<file path="config.mk">
export PLATFORM = ihp-sg13g2
export DESIGN_NAME = uart_alu_intf
export DESIGN_NICKNAME = d
export VERILOG_FILES = /design/src/rtl/uart_alu_intf.sv
export SDC_FILE = /design/constraint.sdc
export NUM_CORES = 1
export LEC_CHECK = 0
export ABC_AREA = 1
export BUFFER_PORTS_ARGS = -buffer_cell sg13g2_buf_2
export CAP_MARGIN = 20
export CELL_PAD_IN_SITES_DETAIL_PLACEMENT = 1
export CELL_PAD_IN_SITES_GLOBAL_PLACEMENT = 1
export CORE_UTILIZATION = 40
export CTS_CLUSTER_SIZE = 5
export DETAILED_ROUTE_END_ITERATION = 8
export PLACE_DENSITY = 0.8
export REMOVE_ABC_BUFFERS = 1
export SYNTH_ARGS = -nofsm -noshare
export SYNTH_HDL_FRONTEND = slang
export SYNTH_SLANG_ARGS = --single-unit
</file>
<file path="constraint.sdc">
create_clock -name clk -period 1.8 [get_ports clk]
set_input_delay 0.45 -clock clk [delete_from_list [all_inputs] [get_ports clk]]
set_output_delay 0.45 -clock clk [all_outputs]
set_load 0.1 [all_outputs]
</file>
<file path="src/rtl/uart_alu_intf.sv">
// Byte-serial ALU front end: collects A, B and an opcode from a UART receiver
// and hands the result byte to a UART transmitter.
module uart_alu_intf #(
    parameter int DBIT  = 8,
    parameter int OPBIT = 6
) (
    input  logic            clk,
    input  logic            reset,
    input  logic            rx_done_tick,
    input  logic [DBIT-1:0] rx_data,
    input  logic            tx_done_tick,
    output logic            tx_start,
    output logic [DBIT-1:0] tx_data,
    output logic            busy,
    output logic            op_err,
    output logic            ovr_tick
);

    typedef enum logic [2:0] {
        IDLE_A,
        WAIT_B,
        WAIT_OP,
        SEND,
        WAIT_TX
    } state_t;

    localparam logic [OPBIT-1:0] OP_ADD = OPBIT'(6'b100000);
    localparam logic [OPBIT-1:0] OP_SUB = OPBIT'(6'b100010);
    localparam logic [OPBIT-1:0] OP_AND = OPBIT'(6'b100100);
    localparam logic [OPBIT-1:0] OP_OR  = OPBIT'(6'b100101);
    localparam logic [OPBIT-1:0] OP_XOR = OPBIT'(6'b100110);
    localparam logic [OPBIT-1:0] OP_NOR = OPBIT'(6'b100111);
    localparam logic [OPBIT-1:0] OP_SRA = OPBIT'(6'b000011);
    localparam logic [OPBIT-1:0] OP_SRL = OPBIT'(6'b000010);

    state_t            state;
    logic [DBIT-1:0]   a;
    logic [DBIT-1:0]   b;
    logic [DBIT-1:0]   result;
    logic [OPBIT-1:0]  op;
    logic [DBIT-1:0]   alu_y;
    logic              alu_bad;
    logic              big_shift;

    assign op        = rx_data[OPBIT-1:0];
    assign big_shift = 32'(b) >= DBIT;

    always_comb begin
        alu_y   = '0;
        alu_bad = 1'b0;
        case (op)
            OP_ADD: alu_y = a + b;
            OP_SUB: alu_y = a - b;
            OP_AND: alu_y = a & b;
            OP_OR:  alu_y = a | b;
            OP_XOR: alu_y = a ^ b;
            OP_NOR: alu_y = ~(a | b);
            OP_SRA: alu_y = big_shift ? {DBIT{a[DBIT-1]}}
                                      : DBIT'($signed(a) >>> b);
            OP_SRL: alu_y = big_shift ? '0 : (a >> b);
            default: alu_bad = 1'b1;
        endcase
    end

    always_ff @(posedge clk or negedge reset) begin
        if (!reset) begin
            state    <= IDLE_A;
            a        <= '0;
            b        <= '0;
            result   <= '0;
            tx_start <= 1'b0;
            op_err   <= 1'b0;
        end else begin
            tx_start <= 1'b0;
            unique case (state)
                IDLE_A: if (rx_done_tick) begin
                    a     <= rx_data;
                    state <= WAIT_B;
                end
                WAIT_B: if (rx_done_tick) begin
                    b     <= rx_data;
                    state <= WAIT_OP;
                end
                WAIT_OP: if (rx_done_tick) begin
                    result   <= alu_y;
                    op_err   <= alu_bad;
                    tx_start <= 1'b1;
                    state    <= SEND;
                end
                SEND: state <= WAIT_TX;
                WAIT_TX: if (tx_done_tick) state <= IDLE_A;
                default: state <= IDLE_A;
            endcase
        end
    end

    // Bytes arriving while a result is in flight are dropped, flagged at once.
    assign ovr_tick = rx_done_tick && (state == SEND || state == WAIT_TX);
    assign busy     = (state != IDLE_A);
    assign tx_data  = result;

endmodule
</file>
==> metrics.md, run 1 <==
| Metric | Value |
|---|---|
| Outcome | completed |
| Hold path endpoint | op_err$_DFFE_PN0P_ |
| Final Cycle Share | 0.943 |
| Later-pin clock latency in the skew report | roughly 0.23 ns |
| Reg2reg end | tx_data[4]$_DFFE_PN0P_ |
| Port buffer count | 23 |
| Unrepaired setup endpoints after global routing | yes |
| Share of cells above drive strength 1 | 0.120 |
| Die width | approximately 140 um |
| Clock Skew | ~0.0075 ns |
| Vias in the first global route | between 2000 and 3000 |
| Post-synth top area cell | dfrbpq_1 |
| Routed Antenna Nets | 0 |
| Post-route cell area | around 4900 sq um |
| Pins Over Slew Limit | 0 |
| CTS Hold Bufs | 0 |
| Die Y | ~140 um |
| Fin crit period | between 1.5 and 2 ns |
| H-tree depth | 3 |
| Core area | between 9000 and 10000 sq um |
| Sequential cell area fraction in the yosys report | 0.346 |
| Length of the first detailed-routing pass in iterations | 4 |
| Worst-path fanout max | 5 |
| Clock Sinks | 29 |
| Vias/cell | roughly 6 |
| Placed Cells incl. Taps | just over 400 |
| Worst hold margin | just under 0.3 ns |
| Most frequent cells in the layout | buf_1, nand2_1, inv_1, o21ai_1, dfrbpq_1 |
| RR Startpoint | b[5]$_DFFE_PN0P_ |
| Dpl hpwl | between 8000 and 9000 um |
| Fin util | 0.495 |
| Routability congestion estimate | 0.541 |
| Hold Startpoint | op_err$_DFFE_PN0P_ |
| Power Total | roughly 4.1 mW |
| Final Hold Viols | 0 |
| Area share of the largest cell type after synthesis | 0.346 |
| Reg2reg path depth | 13 |
| Syn avg cell area | between 10 and 15 sq um |
| Post-synth cell types | 31 |
| PwrDens | 836 nW/um^2 |
| R2R setup slack | ~0.15 ns |
| Synth Register Bits | 29 |
| Mapped Area | between 4000 and 5000 sq um |
| Reg clk slew, reported paths | around 0.04 ns |
| CP Launch Type | input pin |
| Synthesis-to-finish area growth | 19.4% |
| Slew margin rel. | 0.898 |
| Area contributors post-synth | dfrbpq_1, o21ai_1, nand2_1 |
| Maxcap violations | 0 |
| # rows | 26 |
| Worst-Margin Slew | 0.255 ns |
| FMAX | 589 MHz |
| CP required | around 1.9 ns |
| Longest Clk Path Bufs | 2 |
| Pleak | about 290 nW |
| Worst Setup End Kind | flip-flop |
| Drt initial violations | between 200 and 250 |
| Placed inst area | roughly 4700 sq um |
| Final setup fails | 0 |
| Clk root buf | buf_4 |
| # diodes | 0 |
| First-pass GRT wire length | 17100 um |
| GR Overflow Total | 0 |
| DIE AREA | around 19000 sq um |
| Remaining DRCs | 0 |
| Peak supply drop | approximately 9.7 mV |
| Total Nets Final | 437 |
| Cells on Worst Hold Path | 2 |
| Pins over their fanout limit | 0 |
| Crit path kind | input pin to flip-flop |
| Final WL | approximately 11000 um |
| Tot GR Track Use | 0.0838 |
| Routed WL per cell | about 25 um |
| Antenna violations before repair | 0 |
| Starting Density | 0.414 |
| Via Count | roughly 2600 |
| Crit path DAT | approximately 1.8 ns |
| Cts bufs inserted | 9 |
| N_taps | 0 |
| Largest net degree at the start of global routing | 9 |
| Hold Path Class | flip-flop to flip-flop |
| I/O pin count | 24 |
| Fin cells | ~430 |
| Yosys warnings | 1 |
| Post-Synthesis Cells | 340 |
| CTS tree | built |
| Commonest non-fill, non-tap cell in the layout | buf_1 |
## metrics by stage
step	setup slack [ns]	TNS, ns
final	0.103	0
after global routing	-0.0694	-0.100
after CTS	0.0998	0
after detailed placement	-0.132	-0.427
after global placement	-0.0273	-0.0519
after floorplan	0.0124	0
## synthesized netlist by cell type
cell type   n
o21ai_1    48
xor2_1      1
nand3_1    17
and3_1      1
nor2_2      2
nand2b_1    8
or2_1       1
mux2_1      1
buf_4       1
and2_1      2
a21oi_2     1
a21oi_1    22
nor2_1     27
nand3b_1    3
inv_1      45
buf_1       7
a221oi_1    3
nor3_1     14
inv_2       1
buf_2       1
nor2b_1     4
xnor2_1    10
nand2_1    56
nand4_1     4
nor4_1      7
inv_4       1
nor3_2      2
dfrbpq_1   29
a21o_1      2
nand2_2     7
a22oi_1    12
## flip-flops by register name, summed over array words and instances, names as in the netlist
| name | flops |
|---|---|
| a | 8 |
| tx_start | 1 |
| tx_data | 8 |
| op_err | 1 |
| state | 3 |
| b | 8 |
## power by group
group / switching, mW / internal [mW] / total (mW)
clock network: 0.173 / 0.188 / 0.361
logic: 1.51 / 0.724 / 2.23
registers: 0.220 / 1.29 / 1.51
total: 1.90 / 2.20 / 4.10
## worst max path at each step
stage / start / to / slack [ns] / depth (start not counted)
floorplan: rx_data[5] / tx_data[7]$_DFFE_PN0P_ / 0.01 / 18
global placement: rx_data[5] / tx_data[4]$_DFFE_PN0P_ / -0.03 / 11
detailed placement: rx_data[0] / tx_data[4]$_DFFE_PN0P_ / -0.13 / 14
CTS: rx_data[0] / tx_data[7]$_DFFE_PN0P_ / 0.1 / 19
global route: rx_data[5] / tx_data[7]$_DFFE_PN0P_ / -0.07 / 18
finish: rx_data[5] / tx_data[7]$_DFFE_PN0P_ / 0.10 / 18
## critical path: stages
cell and delay, ns:
buf_16 0.05, inv_8 0.02, nor3_2 0.09, nand3_1 0.08
buf_4 0.10, o21ai_1 0.05, xnor2_1 0.15, xnor2_1 0.15
nand3_1 0.15, nand2_2 0.06, nand2_2 0.05, nand2_2 0.04
nand2_2 0.05, nand2_2 0.04, nand2_2 0.06, nand3_1 0.05
nand3_1 0.07, a21oi_1 0.08
## final cells by class
type / instances / area (sq um)
multi-input cells: 255 / 2350
fillers: 778 / 5000
clock buffers: 9 / 131
clock inverters: 3 / 16.3
inverters: 47 / 270
repair buffers: 83 / 711
flip-flops and latches: 29 / 1420
## layer usage
layer   global-route usage  part of all wire  vias to the layer above  routed length, um
Metal1                   -                 -                     1343                  -
Metal2               0.208              0.50                     1160               5430
Metal3               0.129              0.43                       85               4650
Metal4             0.00815             0.067                        0                724
Metal5                   0                 0                        -                  0
## kinds of logic after synthesis
logic type,Yosys count,share of synthesized area
xor+xnor,11,0.0389
simple gates,155,0.322
mux,1,0.00442
compound gates,88,0.207
buf+inv,56,0.0822
flops,29,0.346
## repair_timing
| action | 4_1_cts | 5_1_grt |
|---|---|---|
| gates resized for setup | 0 | 6 |
| endpoints found under the setup margin | 0 | 3 |
| setup buffers | 0 | 4 |
Note: power is estimated with default switching activity, not from simulation.
==> run 2: changes to the inputs <==
- PLACE_DENSITY: 0.8 -> 0.79
==> run 2 against run 1 <==
Worst setup slack got worse by 0.0020 ns. Register-to-register slack barely moved. Maximum frequency fell by 0.12%. Sequential share of layout area is 0.44 points higher. Combinational power is essentially flat. Flip-flop and latch count did not move. Critical path type unchanged. Critical path depth shrank 1.
==> metrics.md, run 2 (synthesized netlist as in run 1, its figures left out) <==
| Metric | Value |
|---|---|
| Metal4 Use GR | 0 (was 0.00815) |
| CTS Hold Bufs | 0 (unchanged) |
| Cts bufs inserted | 9 (unchanged) |
| Share of cells above drive strength 1 | 0.118 (was 0.120) |
| Outcome | completed (unchanged) |
| Vias/cell | 6.21 (was 6.08) |
| Worst-path fanout max | 5 (unchanged) |
| Pleak | 288 nW (was 286 nW) |
| Crit path cell chain | buf_2 > nor3_2 > nand3_1 > buf_4 > o21ai_1 > xnor2_1 > xnor2_1 > nand3_1 > nand2_2 > nand2_2 > nand2_2 > nand2_2 > nand2_2 > nand2_2 > nand3_1 > nand3_1 > a21oi_1 (was buf_16 > inv_8 > nor3_2 > nand3_1 > buf_4 > o21ai_1 > xnor2_1 > xnor2_1 > nand3_1 > nand2_2 > nand2_2 > nand2_2 > nand2_2 > nand2_2 > nand2_2 > nand3_1 > nand3_1 > a21oi_1) |
| Commonest non-fill, non-tap cell in the layout | nand2_1 (was buf_1) |
| Final Hold Viols | 0 (unchanged) |
| Core area | 9910 sq um (unchanged) |
| Global route hottest layer | Metal2 (unchanged) |
| # diodes | 0 (unchanged) |
| Total Nets Final | 435 (was 437) |
| Pins Over Slew Limit | 0 (unchanged) |
| Die width | 136 um (unchanged) |
| Worst hold margin | 0.296 ns (was 0.291 ns) |
| GR Overflow Total | 0 (unchanged) |
| FILL cells | 782 (was 778) |
| # rows | 26 (unchanged) |
| Routability congestion estimate | 0.491 (was 0.541) |
| Fin cells | 424 (was 426) |
| Crit path kind | input pin to flip-flop (unchanged) |
| Die Y | 136 um (unchanged) |
| Drt initial violations | 166 (was 201) |
| Worst path max stage delay | 0.16 ns (was 0.15 ns) |
| First-pass GRT wire length | 17100 um (about the same) |
| CP required | 1.90 ns (about the same) |
| Reg2reg path depth | 15 (was 13) |
| Worst-Margin Slew | 0.274 ns (was 0.255 ns) |
| Maxcap violations | 0 (unchanged) |
| Synthesis-to-finish area growth | 17.5% (was 19.4%) |
| Seq. cell area | 1420 sq um (about the same) |
| Length of the first detailed-routing pass in iterations | 4 (unchanged) |
| GR Metal3 Demand/Resource | 0.127 (was 0.129) |
| Slowest library cell on the worst path | xnor2_1 (unchanged) |
| CP Launch Type | input pin (unchanged) |
| Placed Cells incl. Taps | 409 (was 411) |
| I/O pin count | 24 (unchanged) |
| Crit path DAT | 1.80 ns (about the same) |
| Peak supply drop | 5.83 mV (was 9.71 mV) |
| Reg2reg end | tx_data[7]$_DFFE_PN0P_ (was tx_data[4]$_DFFE_PN0P_) |
| DIE AREA | 18600 sq um (unchanged) |
| Antenna violations before repair | 0 (unchanged) |
| Final setup fails | 0 (unchanged) |
| Critical path startpoint | rx_data[4] (was rx_data[5]) |
| Final WL | 10600 um (was 10800 um) |
| Starting Density | 0.414 (unchanged) |
| RR Startpoint | b[0]$_DFFE_PN0P_ (was b[5]$_DFFE_PN0P_) |
| Clock Skew | 0.00378 ns (was 0.00746 ns) |
| N_taps | 0 (unchanged) |
| Tot GR Track Use | 0.0832 (was 0.0838) |
| Dpl hpwl | 8760 um (was 8790 um) |
| Crit path top cell by count | nand2_2 (unchanged) |
| Largest net degree at the start of global routing | 9 (unchanged) |
| H-tree depth | 3 (unchanged) |
| Slew margin rel. | 0.891 (was 0.898) |
| CP endpoint | tx_data[7]$_DFFE_PN0P_ (unchanged) |
| Port buffer count | 23 (unchanged) |
| Fin crit period | 1.70 ns (about the same) |
| R2R setup slack | 0.16 ns (was 0.15 ns) |
| Metal2 usage | 0.216 (was 0.208) |
| Clock Sinks | 29 (unchanged) |
| Most frequent cells in the layout | nand2_1, buf_1, inv_1, o21ai_1, dfrbpq_1 (was buf_1, nand2_1, inv_1, o21ai_1, dfrbpq_1) |
| Final Cycle Share | 0.944 (was 0.943) |
| Reg clk slew, reported paths | 0.04 ns (about the same) |
| Later-pin clock latency in the skew report | 0.22 ns (was 0.23 ns) |
| Remaining DRCs | 0 (unchanged) |
| Routed WL per cell | 24.9 um (was 25.3 um) |
| PwrDens | 841 nW/um^2 (was 836 nW/um^2) |
| Via Count | 2632 (was 2588) |
| Vias in the first global route | 2758 (was 2713) |
| Routed Antenna Nets | 0 (unchanged) |
| CTS tree | built (unchanged) |
| FMAX | 589 MHz (about the same) |
| Worst Setup End Kind | flip-flop (unchanged) |
| Hold Path Class | flip-flop to flip-flop (unchanged) |
| Pins over their fanout limit | 0 (unchanged) |
| Clk root buf | buf_4 (unchanged) |
| Multi-input gate area | 2350 sq um (unchanged) |
| Hold Startpoint | op_err$_DFFE_PN0P_ (unchanged) |
| Longest Clk Path Bufs | 2 (unchanged) |
==> run 2: worst max-delay path: cells and delay by family <==
kind / cells / cell delay (ns)
AND/OR/NAND/NOR: 11 / 0.78
XOR/XNOR: 2 / 0.29
buffers and inverters: 2 / 0.17
AO/OA/AOI/OAI: 2 / 0.12
==> run 2: per-layer routing <==
layer | vias to the layer above | routed length, um
Metal2 | 1228 | 5430
Metal4 | 0 | 529
Metal5 | - | 0
Metal1 | 1337 | -
Metal3 | 67 | 4600
==> run 2: final cells by class <==
class,instances,area share
Inverter,47,0.0545
Sequential cell,29,0.294
Clock buffer,9,0.0271
Clock inverter,3,0.00338
Timing Repair Buffer,81,0.133
Multi-Input combinational cell,255,0.488
==> run 2: repair_timing <==
action                                  4_1_cts  5_1_grt
endpoints found under the setup margin        0        1
gates resized for setup                       0        2
setup buffers                                 0        3
==> run 2: how the worst min path moves through the flow <==
stage	to	depth (start not counted)
after CTS	op_err$_DFFE_PN0P_	2
after detailed placement	tx_data[2]$_DFFE_PN0P_	2
final	op_err$_DFFE_PN0P_	2
after global placement	op_err$_DFFE_PN0P_	2
after global routing	tx_data[5]$_DFFE_PN0P_	2
after floorplan	a[1]$_DFFE_PN0P_	2
==> run 2: metrics by stage <==
step	TNS, ns	util	area [sq um]	setup slack (ns)	total power, mW
finish	0	0.487	4820	0.101	4.06
CTS	0	0.484	4800	0.124	4.02
floorplan	0	-	4030	0.0124	2.98
detailed placement	-0.291	0.469	4650	-0.125	3.65
global placement	-0.0286	0.469	4650	-0.0270	3.58
global route	-0.0139	0.487	4820	-0.0139	4.34
==> run 2: power by group <==
group / internal [mW] / switching [mW]
registers: 1.29 / 0.196
logic: 0.704 / 1.52
clock network: 0.187 / 0.165
total: 2.18 / 1.88
==> run 3: changes to the inputs <==
- CORE_UTILIZATION: 40 -> 41
- PLACE_DENSITY: 0.79 -> 0.81
==> run 3 against run 2 <==
Routed wire length up 1.7%. Sequential power about the same. Clock skew up 0.0038 ns. Core utilization up 0.59 points. Register-to-register slack about the same. Clock power up 3%. Critical endpoint unchanged. Largest cell class unchanged.
==> metrics.md, run 3 (synthesized netlist as in run 1, its figures left out) <==
| Metric | Value |
|---|---|
| Largest net degree at the start of global routing | 9 (unchanged) |
| Most frequent cells in the layout | nand2_1, buf_1, inv_1, o21ai_1, dfrbpq_1 (unchanged) |
| Outcome | completed (unchanged) |
| Fin crit period | 1.67 ns (was 1.70 ns) |
| # diodes | 0 (unchanged) |
| Antenna violations before repair | 0 (unchanged) |
| Share of cells above drive strength 1 | 0.116 (was 0.118) |
| Final Hold Viols | 0 (unchanged) |
| Via Count | 2556 (was 2632) |
| GR Overflow Total | 0 (unchanged) |
| FILL cells | 789 (was 782) |
| I/O pin count | 24 (unchanged) |
| Length of the first detailed-routing pass in iterations | 4 (unchanged) |
| Worst Setup End Kind | flip-flop (unchanged) |
| Maxcap violations | 0 (unchanged) |
| Crit path kind | input pin to flip-flop (unchanged) |
| Reg2reg end | tx_data[2]$_DFFE_PN0P_ (was tx_data[7]$_DFFE_PN0P_) |
| CP required | 1.91 ns (was 1.90 ns) |
| Cells on Worst Hold Path | 2 (unchanged) |
| Dpl hpwl | 8910 um (was 8760 um) |
| Tot GR Track Use | 0.0848 (was 0.0832) |
| Final WL | 10700 um (was 10600 um) |
| Routed WL per cell | 25.5 um (was 24.9 um) |
| Routed Antenna Nets | 0 (unchanged) |
| Hold Startpoint | op_err$_DFFE_PN0P_ (unchanged) |
| # rows | 26 (unchanged) |
| Multi-input gate area | 2350 sq um (unchanged) |
| RR Startpoint | b[5]$_DFFE_PN0P_ (was b[0]$_DFFE_PN0P_) |
| Reg clk slew, reported paths | 0.04 ns (about the same) |
| Clock Skew | 0.00755 ns (was 0.00378 ns) |
| Peak supply drop | 10.7 mV (was 5.83 mV) |
| Pre-CTS worst setup slack | -0.107 ns (was -0.125 ns) |
| Clock Sinks | 29 (unchanged) |
| CP Launch Type | input pin (unchanged) |
| Die Y | 135 um (was 136 um) |
| Total Nets Final | 433 (was 435) |
| Longest Clk Path Bufs | 2 (unchanged) |
| Pleak | 277 nW (was 288 nW) |
| Hold Path Class | flip-flop to flip-flop (unchanged) |
| Final setup fails | 0 (unchanged) |
| PwrDens | 842 nW/um^2 (was 841 nW/um^2) |
| Power Total | 4.05 mW (was 4.06 mW) |
| CTS Hold Bufs | 0 (unchanged) |
| Port buffer count | 23 (unchanged) |
| Commonest non-fill, non-tap cell in the layout | nand2_1 (unchanged) |
| Pins over their fanout limit | 0 (unchanged) |
| First-pass GRT wire length | 17000 um (was 17100 um) |
| Final Cycle Share | 0.928 (was 0.944) |
| Placed Cells incl. Taps | 409 (unchanged) |
| Crit path DAT | 1.78 ns (was 1.80 ns) |
| CTS tree | built (unchanged) |
| H-tree depth | 3 (unchanged) |
| Setup total negative slack | 0 ns (unchanged) |
| Die width | 135 um (was 136 um) |
| Slew margin rel. | 0.891 (about the same) |
| Cts bufs inserted | 9 (unchanged) |
| Drt initial violations | 178 (was 166) |
| Reg2reg path depth | 14 (was 15) |
| Fin cells | 422 (was 424) |
| FMAX | 599 MHz (was 589 MHz) |
| Synthesis-to-finish area growth | 17.2% (was 17.5%) |
| Worst-path fanout max | 5 (unchanged) |
| Vias in the first global route | 2638 (was 2758) |
| Hold path endpoint | op_err$_DFFE_PN0P_ (unchanged) |
| R2R setup slack | 0.17 ns (was 0.16 ns) |
| Seq. cell area | 1420 sq um (unchanged) |
| N_taps | 0 (unchanged) |
| Vias/cell | 6.06 (was 6.21) |
| Remaining DRCs | 0 (unchanged) |
| Starting Density | 0.420 (was 0.414) |
| Routability congestion estimate | 0.518 (was 0.491) |
| Later-pin clock latency in the skew report | 0.23 ns (was 0.22 ns) |
| Worst setup margin | 0.129 ns (was 0.101 ns) |
| Worst-Margin Slew | 0.273 ns (was 0.274 ns) |
| Core area | 9770 sq um (was 9910 sq um) |
| DIE AREA | 18200 sq um (was 18600 sq um) |
| Clk root buf | buf_4 (unchanged) |
| Pins Over Slew Limit | 0 (unchanged) |
[run 3: what timing repair did]
action | in CTS | in global routing
endpoints found under the setup margin | 0 | 1
setup buffers | 0 | 1
gates resized for setup | 0 | 1
[run 3: critical path, cell delays in order]
cell and delay (ns):
buf_2 0.07, nor3_2 0.10, nand3_1 0.10, buf_4 0.11
o21ai_1 0.05, xnor2_1 0.12, xnor2_1 0.13, nand3_1 0.14
nand2_2 0.06, nand2_2 0.05, nand2_2 0.04, nand2_2 0.05
nand2_2 0.05, nand2_2 0.06, nand3_1 0.05, nand3_1 0.08
a21oi_1 0.07
[run 3: how the worst max path moves through the flow]
stage | from | endpoint | slack [ns]
floorplan | rx_data[5] | tx_data[7]$_DFFE_PN0P_ | 0.01
global placement | rx_data[5] | tx_data[4]$_DFFE_PN0P_ | -0.03
detailed placement | rx_data[0] | tx_data[7]$_DFFE_PN0P_ | -0.11
CTS | rx_data[0] | tx_data[7]$_DFFE_PN0P_ | 0.12
global route | rx_data[0] | tx_data[7]$_DFFE_PN0P_ | -0.008
finish | rx_data[4] | tx_data[7]$_DFFE_PN0P_ | 0.13
[run 3: metrics by stage]
stage / hold WS, ns / instance area [sq um] / utilization
after floorplan: 0.278 / 4030 / -
after global placement: 0.277 / 4650 / 0.477
after detailed placement: 0.288 / 4650 / 0.477
after CTS: 0.298 / 4800 / 0.492
after global routing: 0.322 / 4810 / 0.493
final: 0.296 / 4810 / 0.493
[run 3: layout make-up]
class | count | share of cell area
multi-input cells | 255 | 0.489
flip-flops and latches | 29 | 0.295
repair buffers | 79 | 0.131
inverters | 47 | 0.0547
clock inverters | 3 | 0.00339
clock buffers | 9 | 0.0271
[run 3: routing by layer]
metal | GRT usage | up-vias | routed length, um
Metal1 | - | 1338 | -
Metal2 | 0.230 | 1130 | 5800
Metal3 | 0.122 | 86 | 4310
Metal4 | 0 | 2 | 625
Metal5 | 0 | - | 4
[run 3: power by group]
part	total [mW]	switching [mW]	internal [mW]
Clock	0.363	0.175	0.188
Combinational	2.19	1.49	0.700
Sequential	1.50	0.214	1.29
